### src/rtl/nanov_spi_mem_arbiter.sv
// Shares the nanoV bit-serial SPI memory bus between instruction fetch and data load/store.
// Latency: select drops 1 cycle after grant; done pulses 32+8*nbytes cycles later (fetch: 64).
// Backpressure: requests are held until their done pulse; data wins ties, grants only in IDLE/GAP exit.
module nanov_spi_mem_arbiter #(
  parameter int          ADDR_BITS = 24,
  parameter int          CS_GAP    = 1,
  parameter logic [7:0]  CMD_READ  = 8'h03,
  parameter logic [7:0]  CMD_WRITE = 8'h02
) (
  input  logic                 clk,
  input  logic                 rst,
  input  logic                 f_req,
  input  logic [ADDR_BITS-1:0] f_addr,
  output logic                 f_done,
  input  logic                 d_req,
  input  logic                 d_we,
  input  logic [1:0]           d_len,
  input  logic [ADDR_BITS-1:0] d_addr,
  input  logic [31:0]          d_wdata,
  output logic                 d_done,
  output logic [31:0]          rdata,
  output logic                 busy,
  output logic                 spi_select,
  output logic                 spi_out,
  input  logic                 spi_data_in
);

  // Outgoing stream is {cmd, addr, up to four data bytes}, MSB of the vector goes out first.
  localparam int TXW = 8 + ADDR_BITS + 32;
  localparam int IW  = $clog2(TXW + 1);
  localparam int GW  = (CS_GAP > 1) ? $clog2(CS_GAP) : 1;
  localparam logic [IW-1:0] CMD_END  = IW'(8);
  localparam logic [IW-1:0] ADDR_END = IW'(8 + ADDR_BITS);

  typedef enum logic [2:0] {IDLE, CMD, ADDR, DATA, DONE, GAP} state_t;

  state_t          state;
  logic [TXW-1:0]  tx;
  logic [31:0]     rx;
  logic [IW-1:0]   bit_idx;
  logic [IW-1:0]   last_idx;
  logic [2:0]      nbytes;
  logic            is_read;
  logic            is_fetch;
  logic [GW-1:0]   gap_cnt;

  logic            can_grant;
  logic            grant_d;
  logic            grant_f;
  logic            g_write;
  logic [2:0]      g_nbytes;
  logic [ADDR_BITS-1:0] g_addr;
  logic [TXW-1:0]  tx_init;
  logic [IW-1:0]   g_last;
  logic [IW-1:0]   next_idx;
  logic [31:0]     rx_next;
  logic [31:0]     rd_fmt;

  // Arbitration, transaction setup values and read-data byte reordering.
  always_comb begin
    can_grant = (state == IDLE) || ((state == GAP) && (gap_cnt == '0));
    grant_d   = can_grant && d_req;
    grant_f   = can_grant && !d_req && f_req;
    g_write   = grant_d && d_we;
    g_nbytes  = 3'd4;
    if (grant_d) begin
      case (d_len)
        2'd0:    g_nbytes = 3'd1;
        2'd1:    g_nbytes = 3'd2;
        default: g_nbytes = 3'd4;
      endcase
    end
    g_addr   = grant_d ? d_addr : f_addr;
    // Write bytes go out in byte-0-first order, so byte 0 lands at the top.
    tx_init  = {(g_write ? CMD_WRITE : CMD_READ), g_addr,
                (g_write ? {d_wdata[7:0], d_wdata[15:8], d_wdata[23:16], d_wdata[31:24]} : 32'h0)};
    g_last   = ADDR_END + IW'({g_nbytes, 3'b000}) - IW'(1);
    next_idx = bit_idx + IW'(1);
    // Includes the bit sampled on the current edge so the last bit reaches rdata.
    rx_next  = {rx[30:0], spi_data_in};
    case (nbytes)
      3'd1:    rd_fmt = {24'h0, rx_next[7:0]};
      3'd2:    rd_fmt = {16'h0, rx_next[7:0], rx_next[15:8]};
      default: rd_fmt = {rx_next[7:0], rx_next[15:8], rx_next[23:16], rx_next[31:24]};
    endcase
  end

  // Bus sequencer: one stream bit per select-low cycle, then DONE pulse and chip-select gap.
  always_ff @(posedge clk) begin
    if (rst) begin
      state      <= IDLE;
      tx         <= '0;
      rx         <= '0;
      bit_idx    <= '0;
      last_idx   <= '0;
      nbytes     <= 3'd4;
      is_read    <= 1'b0;
      is_fetch   <= 1'b0;
      gap_cnt    <= '0;
      f_done     <= 1'b0;
      d_done     <= 1'b0;
      rdata      <= '0;
      busy       <= 1'b0;
      spi_select <= 1'b1;
      spi_out    <= 1'b0;
    end else begin
      f_done <= 1'b0;
      d_done <= 1'b0;
      case (state)
        IDLE: ;
        CMD, ADDR, DATA: begin
          if (state == DATA && is_read) rx <= rx_next;
          if (bit_idx == last_idx) begin
            state      <= DONE;
            spi_select <= 1'b1;
            spi_out    <= 1'b0;
            if (is_read) rdata <= rd_fmt;
            if (is_fetch) f_done <= 1'b1;
            else          d_done <= 1'b1;
          end else begin
            bit_idx <= next_idx;
            spi_out <= tx[TXW-1];
            tx      <= tx << 1;
            if (next_idx < CMD_END)       state <= CMD;
            else if (next_idx < ADDR_END) state <= ADDR;
            else                          state <= DATA;
          end
        end
        DONE: begin
          busy    <= 1'b0;
          state   <= GAP;
          gap_cnt <= GW'(CS_GAP - 1);
        end
        GAP: begin
          if (gap_cnt == '0) state <= IDLE;
          else               gap_cnt <= gap_cnt - GW'(1);
        end
        default: state <= IDLE;
      endcase
      // A grant overrides the GAP->IDLE step so a held request restarts without an idle cycle.
      if (grant_d || grant_f) begin
        state      <= CMD;
        spi_select <= 1'b0;
        spi_out    <= tx_init[TXW-1];
        tx         <= tx_init << 1;
        rx         <= '0;
        bit_idx    <= '0;
        last_idx   <= g_last;
        nbytes     <= g_nbytes;
        is_read    <= !g_write;
        is_fetch   <= grant_f;
        busy       <= 1'b1;
      end
    end
  end

endmodule

### config.mk
export PLATFORM = asap7
export DESIGN_NAME = nanov_spi_mem_arbiter
export DESIGN_NICKNAME = d
export VERILOG_FILES = /design/src/rtl/nanov_spi_mem_arbiter.sv
export SDC_FILE = /design/constraint.sdc
export NUM_CORES = 1
export LEC_CHECK = 0
export ABC_AREA = 1
export ABC_CLOCK_PERIOD_IN_PS = 334
export BUFFER_PORTS_ARGS = -buffer_cell BUFx2_ASAP7_75t_R
export CORE_MARGIN = 1
export CORE_UTILIZATION = 60
export CORNER = TC
export CTS_BUF_LIST = BUFx2_ASAP7_75t_R
export CTS_CLUSTER_DIAMETER = 30
export CTS_CLUSTER_SIZE = 30
export DETAILED_ROUTE_END_ITERATION = 10
export GPL_TIMING_DRIVEN = 0
export PLACE_DENSITY = 0.83
export SETUP_SLACK_MARGIN = 40.0
export SLEW_MARGIN = 10
export SYNTH_ARGS = -nofsm -noshare
export SYNTH_HDL_FRONTEND = slang
export SYNTH_SLANG_ARGS = --single-unit
export TNS_END_PERCENT = 20
### constraint.sdc
# times in ps, capacitances in fF
create_clock -name clk -period 334 [get_ports clk]
set_input_delay 50.1 -clock clk [delete_from_list [all_inputs] [get_ports clk]]
set_output_delay 50.1 -clock clk [all_outputs]
set_load 2 [all_outputs]
### Word-level counts from Yosys, hierarchy flattened

Cells that the tools add are included.

* add/sub/neg operators: 4
* multiply operators: 0
* div/mod/pow operators: 0
* order comparisons: 2
* equal/unequal tests: 13
* shifts and indexed selects: 0
* muxes and demuxes: 27
* bitwise gates (word level): 4
* reduce and logical (&&, ||, !) cells: 26

Operators by type and width (count)
* two-way mux 64 bit: 3
* one-hot mux 32 bit (2 select lines): 1
* two-way mux 32 bit: 1
* two-way mux 24 bit: 1
* two-way mux 1 bit: 14
* one-hot mux 3 bit (4 select lines): 1
* AND reduction 2 bit: 6
* == test 3 x 2 -> 1 bit, second input constant: 3
* two-way mux 3 bit: 3
* nonzero test 2 bit: 4
* adder 6 x 6 -> 7 bit, first input constant: 1
* adder 7 x 1 -> 7 bit, second input constant: 1
* == test 7 bit: 1
* less-than comparator 7 x 4 -> 1 bit, second input constant: 1
* less-than comparator 7 x 6 -> 1 bit, second input constant: 1
* subtractor 7 x 1 -> 7 bit, second input constant: 1
* == test 3 x 1 -> 1 bit, second input constant: 2
* == test 3 bit, second input constant: 2
* logical AND 1 bit: 6
* one-hot mux 3 bit (2 select lines): 1
* OR reduction 3 bit: 2
* != test 2 x 1 -> 1 bit, second input constant: 2
* NOT 1 bit: 4
* zero test 3 bit: 1
* 11 further kinds: 13

* flip-flop bits (word level): 154
* bits in latches: 0
* RAM bits: 0
* ROM bits: 0
* bits of input ports: 88
* output and inout bits: 37
* memories: 0

### Longest topological paths before layout

Gate-level depths: netlist (run 1).

* word-level depth: 8
* gate-level depth with buffers: 11

### Least setup slack after synthesis (run 1)

No wires, ideal clock.

* kind: register to register
* start: register state[2]
* end: register bit_idx[6]
* arrival: 280.9 ps
* required time: 313.0 ps
* setup slack: 32.1 ps
* cell stages (with the launch flop): 8
* clock period less this slack: 301.9 ps
* cell sequence: DFFHQNx1 -> INVx1 -> AOI21x1 -> INVx1 -> AOI21x1 -> BUFx4f -> NAND2x1 -> OAI21x1

* word-level cells in the longest chain between the ends: 7

RTL lines
* from (decl): line 37 `state_t state;`
* from (signal assigned): line 91 `state <= IDLE;`
* from (signal assigned): line 114 `state <= DONE;`
* from (signal assigned): line 124 `if (next_idx < CMD_END) state <= CMD;`
* == test 3 bit: line 61 `can_grant = (state == IDLE) || ((state == GAP) && (gap_cnt == '0));`
* logical AND 1 bit: line 61
* logical OR 1 bit: line 61
* logical AND 1 bit (2 in series): line 63 `grant_f = can_grant && !d_req && f_req;`
* logical OR 1 bit: line 141 `if (grant_d || grant_f) begin`
* OR reduction 2 bit (no source line)
* to (signal assigned): line 121 `bit_idx <= next_idx;`
* to (decl): line 40 `logic [IW-1:0] bit_idx;`

Several ways; a longest one is shown, not always the timed one.
A chain may end at the register's enable or synchronous reset.

### Worst setup path in the final report (run 1)

* start: register bit_idx[5]
* end: register tx[25]

* word-level cells in the longest chain between the ends: 3

RTL lines
* == test 7 bit: line 113 `if (bit_idx == last_idx) begin`
* != test 2 x 1 -> 1 bit (no source line)
* AND reduction 2 bit (no source line)
* to (signal assigned): line 123 `tx <= tx << 1;`
* to (signal assigned): line 145 `tx <= tx_init << 1;`
* to (decl): line 38 `logic [TXW-1:0] tx;`

Every way passes these cells.

==> qor.txt, run 1 <==
Placeable core region: 223.7 um^2
Netlist area before placement: 137.4 um^2
Adder-cell area share of the yosys netlist: 0
GP Congestion: 0.5720
Count of mapped cells out of synthesis: 1129
Main synth FF type: DFFHQNx1
Final setup violating endpoints: 0
RR Endpoint: tx[25]
Unrepaired setup endpoints after global routing: yes
Maximum number of pins on one net before global-route repair: 17
NumNets Final: 1463
Total CTS buffers: 17
Minimum setup slack after placement: 6.338 ps
Number of I/O pins: 125
Worst relative slew slack: 0.7721
Die Span X: 17.13 um
Average wire length per cell after detail routing: 1.809 um
Commonest cells after routing, fill and taps aside: BUFx2 (252), NAND2x1 (197), DFFHQNx1 (148)
Hold slack: 5.127 ps
FF+latch count, synth: 149
Internal reg-to-reg setup slack: 35 ps
Number of antenna cells inserted: 0
Sum Neg Setup Slack: 0 ps
Largest vdd supply drop: 4.355 mV
Initial DRC count: 175
Avg Inst Size Synth: 0.1217 um^2
Final period utilization: 0.8954
Register area share after synthesis: 0.3163
Worst Reg2Reg Path Length in Cells: 10
Root buf cell: BUFx2
Minimum clock period after layout: 299.1 ps
GRT Residual Overflow: 0
Number of filler instances in the final layout: 1105
TritonCTS clock tree: built
Synth cell types: 29
Initial cell density of the core: 0.6140
Setup Skew: 9.183 ps
Post-detailed-route via-to-cell ratio: 6.489
Data arrival, critical path: 371 ps
Util after Layout: 0.7301
Critical path capture point type: flop
Max Root-Sink Buffers: 2
Slew at the pin closest to its max-slew limit: 72.94 ps
Fraction of the mapped netlist area in compound gates: 0.1823
Commonest non-fill, non-tap cell in the layout: BUFx2
Clock-pin slew on the worst setup and hold paths: 46 ps
Simple-gate share of the synthesized area: 0.3930
Number of global-route vias before repair: 9035
Post-Syn Nets: 1217
Worst setup path class: flop to flop
Synth-to-layout area growth: 18.91%
Routed via count: 9720
Residual DRC count: 0
Y dimension of the die: 17.13 um
First-pass DRT Iterations: 6
Overall Power: 0.001816 W
Fraction of synthesis flops using an asynchronous set or reset pin: 0
Clock latency on the worst-skew pair: 91 ps
Post-layout worst setup margin: 34.95 ps
Hold Path Cell Cnt: 5
Total number of clock tree sinks: 149
Highest Clock Rate: 3344 MHz
Routed Antenna Nets: 0
Quantity of I/O buffers inserted on ports: 122
Fraction of final layout cells sized beyond drive strength 1: 0.3105
Deepest level of the CTS H-tree: 4
Share of the synthesized netlist area taken by xor and xnor gates: 0.009340
Outcome: completed
Reg2Reg Launch Point: bit_idx[5]
Number of max-slew violations in the final report: 0
Largest family of logic cells by synthesized area: simple AND/OR/NAND/NOR gates
Number of synthesis warnings: 1
Gr usage total: 0.1079
Critical path startpoint category: flop
Static leakage: 144.8 nW
Largest fanout on the critical path: 8
Data required time at the worst endpoint: 406 ps
Hold Path Class: input pin to flop
Area of the die: 293.5 um^2
Launch instance of the worst min-delay path: d_addr[19]
Drt total wl: 2710 um
Global-route wire length before repair: 4203 um
Placed wire-length estimate after detailed placement: 1922 um
Pwr Density: 11120 mW/mm^2
Max Cap Violations: 0
Number of rows created at floorplan: 55
End of the worst hold path: tx[52]
Hold Vio Cnt, Final: 0
## timing repair
| action | 4_1_cts | 5_1_grt |
|---|---|---|
| pin swaps | 4 | 8 |
| gates cloned | 1 | 3 |
| hold buffers | 33 | 43 |
| endpoints found under the hold margin | 27 | 32 |
| setup endpoints to repair | 147 | 139 |
| setup buffers | 12 | 13 |
| gates resized for setup | 37 | 41 |
## critical path, cell delays in order (launching register included)
cell and delay (ps):
DFFHQNx1 56, BUFx2 31, NAND3x1 25, AOI21x1 20, INVx2 18, OAI21x1 15, BUFx6f 24, NAND2x2 31
BUFx6f 31, NAND2x1 12, AOI21x1 13
## how the worst max path moves through the flow
stage,start,endpoint,depth (start not counted)
5_1_grt,bit_idx[5],tx[28],10
2_1_floorplan,state[2],tx[12],8
3_5_place_dp,state[2],tx[56],9
4_1_cts,nbytes[1],rdata[4],10
6_report,bit_idx[5],tx[25],10
3_3_place_gp,state[2],state[2],8
## metrics by stage
stage	cell area [um^2]	instances
floorplan	137.4	1129
global placement	149.5	1361
detailed placement	149.5	1361
CTS	157.8	1439
global route	163.4	1498
finish	163.4	1498
## power breakdown
part           total, W  internal (W)  switching, W
Sequential     0.000635      0.000612     0.0000231
Combinational  0.000876      0.000316      0.000560
Clock          0.000305     0.0000792      0.000226
Total           0.00182       0.00101      0.000809
## flip-flops by register name, summed over array words and instances, names as in the netlist
signal / cells
spi_select: 1
f_done: 1
tx: 63
busy: 1
last_idx: 3
rx: 31
d_done: 1
bit_idx: 7
is_read: 1
nbytes: 3
rdata: 32
spi_out: 1
is_fetch: 1
state: 3
## metal layers
| layer | wire length, um | track usage | share of wire |
|---|---|---|---|
| M7 | 0 | 0 | 0 |
| M6 | 0 | 0 | 0 |
| M5 | 56 | 0.02333 | 0.021 |
| M4 | 213 | 0.02820 | 0.079 |
| M3 | 1421 | 0.2318 | 0.52 |
| M2 | 1018 | 0.2382 | 0.38 |
## Yosys cell counts (2+ instances only)
master,n,share of area
AND2x2,49,0.031
NAND2x2,2,0.0021
AND4x1,17,0.013
XNOR2x2,3,0.0035
OR2x2,2,0.0013
AND3x1,11,0.0070
OA21x2,10,0.0074
AOI21x1,123,0.10
BUFx6f,3,0.0032
NOR2x2,2,0.0021
AO22x1,4,0.0038
NAND3x1,116,0.14
INVx2,3,0.0013
AO21x1,38,0.024
NAND2x1,199,0.13
INVx1,148,0.047
OAI21x1,46,0.039
NOR2x1,109,0.069
BUFx2,62,0.033
BUFx3,15,0.0096
NOR3x1,2,0.0023
BUFx4f,5,0.0042
XOR2x2,5,0.0058
DFFHQNx1,149,0.32
OAI22x1,2,0.0021
## final cells by class
| cell class | count | area [um^2] | share of cell area |
|---|---|---|---|
| multi-input combinational | 743 | 80.63 | 0.4936 |
| sequential | 149 | 43.46 | 0.2661 |
| timing repair buffer | 227 | 17.29 | 0.1059 |
| buffer | 86 | 8.646 | 0.05293 |
| inverter | 151 | 6.736 | 0.04124 |
| tap | 110 | 3.208 | 0.01964 |
| clock inverter | 15 | 2.143 | 0.01312 |
| clock buffer | 17 | 1.239 | 0.007587 |
## cells by family (layout without fill, tap and decap cells)
logic type / Yosys count / after routing
xor gates and xnor gates: 8 / 8
buffers and inverters: 237 / 496
and+or+nand+nor: 511 / 511
AOI/OAI and AO/OA: 224 / 224
DFF: 149 / 149
Power figures use the tool's default switching activity.
==> run 2: changes to the inputs <==
Settings changed: CORE_ASPECT_RATIO from default to 0.8.
==> run 2 against run 1 <==
  * Clock power about the same
  * Sequential power barely moved
  * Via count rose by 3.7%
  * Critical path depth decreased by 2
  * Hold slack better by 0.65 ps
  * Maximum frequency about the same
  * Global-route usage is 0.65 points higher
  * Critical path type unchanged
  * Largest cell class unchanged
  * Largest power group unchanged
==> qor.txt, run 2 (synthesis gave the netlist of run 1 again) <==
Switching share of power: 0.4486
Final setup violating endpoints: 0
Internal Power: 0.0009961 W
GRT Residual Overflow: 0
Largest fanout on the critical path: 10
Clk pwr share: 0.169
Critical path buffers and inverters: 4
CP cell instances: BUFx2 > INVx2 > AND4x1 > BUFx2 > BUFx2 > NOR2x1 > AO21x1 > AND2x2
Post-layout worst setup margin: 35.20 ps
Commonest non-fill, non-tap cell in the layout: BUFx2
Worst path top cell family by delay: buffers and inverters
Sequential fraction of design power: 0.351
Largest vdd supply drop: 5.520 mV
Pwr Density: 11120 mW/mm^2
Data arrival, critical path: 386 ps
Hold Path Class: input pin to flop
Number of antenna cells inserted: 0
Average wire length per cell after detail routing: 1.908 um
Initial DRC count: 178
Slew at the pin closest to its max-slew limit: 79.77 ps
Placed wire-length estimate after detailed placement: 2012 um
Unrepaired setup endpoints after global routing: yes
Worst relative slew slack: 0.7507
Maximum number of pins on one net before global-route repair: 17
Total CTS buffers: 17
Placeable core region: 222.9 um^2
Number of max-slew violations in the final report: 0
Sum Neg Setup Slack: 0 ps
Setup Skew: 9.111 ps
Worst setup path class: flop to flop
Post-detailed-route via-to-cell ratio: 6.781
Worst stage delay on the critical path: 56 ps
Fraction of final layout cells sized beyond drive strength 1: 0.3105
Critical path startpoint category: flop
Cell at the slowest stage of the critical path: DFFHQNx1
Minimum setup slack after placement: 3.869 ps
Commonest cells after routing, fill and taps aside: BUFx2 (252), NAND2x1 (197), DFFHQNx1 (148)
Y dimension of the die: 15.53 um
Gr usage total: 0.1144
Final period utilization: 0.8946
Number of global-route vias before repair: 9053
Residual DRC count: 0
Total number of clock tree sinks: 149
Internal reg-to-reg setup slack: 35 ps
Data required time at the worst endpoint: 421 ps
Combinational group share of total power: 0.480
Routed via count: 10080
Initial cell density of the core: 0.6163
TritonCTS clock tree: built
Number of rows created at floorplan: 49
Static leakage: 144.3 nW
Global-route wire length before repair: 4359 um
Area of the die: 293.9 um^2
NumNets Final: 1463
Quantity of I/O buffers inserted on ports: 122
Highest Clock Rate: 3347 MHz
Critical path capture point type: flop
GP Congestion: 0.5673
Number of I/O pins: 125
First-pass DRT Iterations: 6
Largest register FFs: 63
Reported net switching power: 0.0008106 W
Hold Vio Cnt, Final: 0
Largest Register: tx
Overall Power: 0.001807 W
Drt total wl: 2836 um
Clock latency on the worst-skew pair: 91 ps
Max Root-Sink Buffers: 2
Synth-to-layout area growth: 18.31%
Cell mode on critical path: BUFx2
Outcome: completed
Die Span X: 18.92 um
Biggest regs: tx (63), rdata (32), rx (31)
Max Cap Violations: 0
Deepest level of the CTS H-tree: 4
Root buf cell: BUFx2
Routed Antenna Nets: 0
Clock-pin slew on the worst setup and hold paths: 44 ps
Minimum clock period after layout: 298.8 ps
-- run 2: changes by cell type in the layout (fill, tap and decap cells not counted), moves of 3 or more --
cell	previous run	this run
BUFx3	41	49
BUFx6f	21	17
BUFx4f	14	11
INVx6	2	5
-- run 2: worst paths after layout --
kind                                 start     end  cells past startpoint
worst max-delay path               is_read  rx[18]                      8
worst min-delay path            d_wdata[2]  tx[27]                      5
worst max register to register     is_read  rx[18]                      8
worst min register to register    is_fetch  d_done                      1
-- run 2: cell type report --
class                   count  area (um^2)
repair buffers            227        17.29
flip-flops and latches    149        43.46
clock inverters            15        2.158
fillers                  1086        60.38
inverters                 151        6.736
plain buffers              86        8.150
clock buffers              17        1.239
multi-input cells         743        80.63
well taps                  98        2.858
-- run 2: tightest hold or removal path: stages --
cell,delay (ps)
BUFx2,16
NAND3x1,16
NAND2x1,10
NAND2x1,13
AOI21x1,9
-- run 2: timing repair --
item / CTS / global route
setup buffers: 15 / 9
setup endpoints to repair: 146 / 132
hold buffers: 42 / 33
pin swaps: 6 / 5
cloned: 3 / 3
gates resized for setup: 37 / 31
hold endpoints to repair: 25 / 27
-- run 2: per-stage QoR --
stage	util	area, um^2	instances	hold slack (ps)
floorplan	-	137.4	1129	49.62
global placement	0.6693	149.2	1349	51.05
detailed placement	0.6693	149.2	1349	51.58
CTS	0.7099	158.2	1441	0.02989
global route	0.7291	162.5	1486	0.5627
finish	0.7291	162.5	1486	5.781
-- run 2: per-layer routing --
| layer | global-route usage | wire [um] | vias up | share of wire |
|---|---|---|---|---|
| M1 | - | - | 4047 | - |
| M2 | 0.2901 | 1154 | 5317 | 0.41 |
| M3 | 0.2033 | 1279 | 605 | 0.45 |
| M4 | 0.03560 | 302 | 107 | 0.11 |
| M5 | 0.03268 | 99 | 0 | 0.035 |
| M6 | 0 | 0 | 0 | 0 |
| M7 | 0 | 0 | - | 0 |
-- run 2: power by group through the flow --
| stage | Clock (W) | Combinational (W) | Sequential (W) |
|---|---|---|---|
| after CTS | 0.000305 | 0.000822 | 0.000635 |
| after detailed placement | 0 | 0.000753 | 0.000660 |
| after floorplan | 0 | 0.000651 | 0.000657 |
| after global routing | 0.000322 | 0.000898 | 0.000637 |
| after global placement | 0 | 0.000748 | 0.000659 |
| final | 0.000306 | 0.000866 | 0.000635 |
==> run 3: changes to the inputs <==
Settings changed: BUFFER_PORTS_ARGS -buffer_cell BUFx2_ASAP7_75t_R to -buffer_cell BUFx3_ASAP7_75t_R, CORE_MARGIN 1 to 2, MAX_ROUTING_LAYER from default to M5.
==> run 3 against run 2 <==
  * Critical endpoint is now tx[32]
  * Hold slack got worse by 2.4 ps
  * Largest power group unchanged
  * Sequential share of layout area increased by 0.063 points
  * Total power decreased by 0.78%
  * Die area increased by 25%
  * Largest cell class unchanged
  * Critical path type unchanged
==> qor.txt, run 3 (synthesis gave the netlist of run 1 again) <==
Outcome: completed
Hold slack: 3.428 ps
Root buf cell: BUFx2
Static leakage: 147.2 nW
Area used by multi-input combinational logic: 80.69 um^2
Placed wire-length estimate after detailed placement: 2158 um
Worst setup path class: flop to flop
Overall Power: 0.001793 W
Commonest cells after routing, fill and taps aside: NAND2x1 (197), BUFx3 (164), DFFHQNx1 (148)
Routed via count: 9788
Internal reg-to-reg setup slack: 37 ps
Total CTS buffers: 17
Pwr Density: 11060 mW/mm^2
Critical path startpoint category: flop
Post-detailed-route via-to-cell ratio: 6.686
Routed Antenna Nets: 0
Worst path top cell family by delay: buffers and inverters
Gr usage total: 0.1220
Data required time at the worst endpoint: 402 ps
Biggest regs: tx (63), rdata (32), rx (31)
Max Root-Sink Buffers: 2
Deepest level of the CTS H-tree: 4
Slew at the pin closest to its max-slew limit: 72.49 ps
GRT Residual Overflow: 0
End of the worst hold path: tx[40]
RR Endpoint: tx[32]
Quantity of I/O buffers inserted on ports: 122
Number of max-slew violations in the final report: 0
NumNets Final: 1441
Commonest non-fill, non-tap cell in the layout: NAND2x1
Average wire length per cell after detail routing: 1.968 um
Final setup violating endpoints: 0
Number of I/O pins: 125
First-pass DRT Iterations: 6
Unrepaired setup endpoints after global routing: yes
Worst Reg2Reg Path Length in Cells: 10
Number of rows created at floorplan: 49
Maximum number of pins on one net before global-route repair: 17
Number of filler instances in the final layout: 1116
Routed length on M4: 300 um
Largest fanout on the critical path: 8
CP cell instances: BUFx3 > XOR2x2 > NOR2x2 > NAND2x2 > OAI21x1 > BUFx6f > NAND2x2 > BUFx6f > NAND2x1 > AOI21x1
Largest register FFs: 63
Final period utilization: 0.8879
Hold Path Class: input pin to flop
Reg2Reg Launch Point: bit_idx[4]
Placeable core region: 222.9 um^2
Highest Clock Rate: 3372 MHz
GP Congestion: 0.6181
Drt total wl: 2881 um
Initial DRC count: 208
M2 Wirelength: 1179 um
Largest vdd supply drop: 4.388 mV
Minimum clock period after layout: 296.6 ps
Setup Skew: 7.728 ps
Worst relative slew slack: 0.7735
Hold Vio Cnt, Final: 0
Number of global-route vias before repair: 8908
Critical path capture point type: flop
Max Cap Violations: 0
Y dimension of the die: 17.53 um
Data arrival, critical path: 364 ps
Non-filler instance count after layout: 1464
Area of the die: 366.8 um^2
Total number of clock tree sinks: 149
Cell at the slowest stage of the critical path: DFFHQNx1
Synth-to-layout area growth: 18.03%
Hold Path Cell Cnt: 5
Number of antenna cells inserted: 0
Cell total after placement: 1349
Sum Neg Setup Slack: 0 ps
Largest Register: tx
Worst stage delay on the critical path: 56 ps
Clock-pin slew on the worst setup and hold paths: 44 ps
Global-route wire length before repair: 4465 um
Launch instance of the worst min-delay path: d_addr[7]
Critical path buffers and inverters: 3
FF+latch area: 43.46 um^2
Initial cell density of the core: 0.6163
Clock latency on the worst-skew pair: 86 ps
Fraction of final layout cells sized beyond drive strength 1: 0.3001
TritonCTS clock tree: built
Total length of routed M3 wires: 1277 um
Die Span X: 20.92 um
Residual DRC count: 0
==> run 3: changes by cell type in the layout (fill, tap and decap cells not counted) <==
cell          before  now
NOR2x1           108  107
BUFx3             49  164
BUFx2            252  116
INVx3              2    4
CKINVDCx5p33       2    1
BUFx4f            11   12
NOR2x2             3    4
INVx6              5    4
INVx2              7    6
CKINVDCx6p67       1    0
==> run 3: power by group <==
| group | switching (W) | internal [W] |
|---|---|---|
| sequential | 0.0000225 | 0.000612 |
| clock | 0.000210 | 0.0000788 |
| combinational | 0.000560 | 0.000310 |
==> run 3: cell type report <==
type | instances | area share
inverters | 151 | 0.04163
multi-input cells | 743 | 0.4976
flip-flops and latches | 149 | 0.2681
clock inverters | 13 | 0.008902
well taps | 98 | 0.01762
plain buffers | 86 | 0.05107
repair buffers | 205 | 0.1066
clock buffers | 19 | 0.008542
==> run 3: worst min-delay path, cell delays in order <==
cell     delay [ps]
BUFx3            14
NAND2x1          12
AOI21x1          12
NOR2x1           12
AOI21x1          10
==> run 3: worst max-delay path by stage <==
stage,from,endpoint,slack (ps),cells past startpoint
5_1_grt,bit_idx[0],tx[30],26,11
6_report,bit_idx[4],tx[32],37,10
3_3_place_gp,state[2],state[2],9,8
4_1_cts,is_read,rx[3],20,8
2_1_floorplan,state[2],tx[12],34,8
3_5_place_dp,state[2],state[2],8,8
==> run 3: metal layers <==
| metal | part of all wire | vias up | GRT usage |
|---|---|---|---|
| M7 | 0 | - | - |
| M5 | 0.043 | 0 | 0.03212 |
| M3 | 0.44 | 539 | 0.1685 |
| M4 | 0.10 | 94 | 0.02517 |
| M6 | 0 | 0 | - |
| M2 | 0.41 | 5152 | 0.2331 |
| M1 | - | 4003 | - |
==> run 3: repair_timing <==
item	in CTS	in global routing
resized for setup	34	38
endpoints found under the setup margin	146	133
hold buffers	34	22
setup buffers	12	11
cloned	2	2
hold endpoints to repair	21	18
pin swaps	5	6
==> run 3: through the flow <==
| stage | worst slack (ps) | cell area [um^2] | utilization |
|---|---|---|---|
| final | 37.45 | 162.1 | 0.7274 |
| after global routing | 25.64 | 162.1 | 0.7274 |
| after CTS | 20.46 | 158.4 | 0.7108 |
| after detailed placement | 7.635 | 151.0 | 0.6773 |
| after global placement | 8.941 | 151.0 | 0.6773 |
| after floorplan | 34.44 | 137.4 | - |
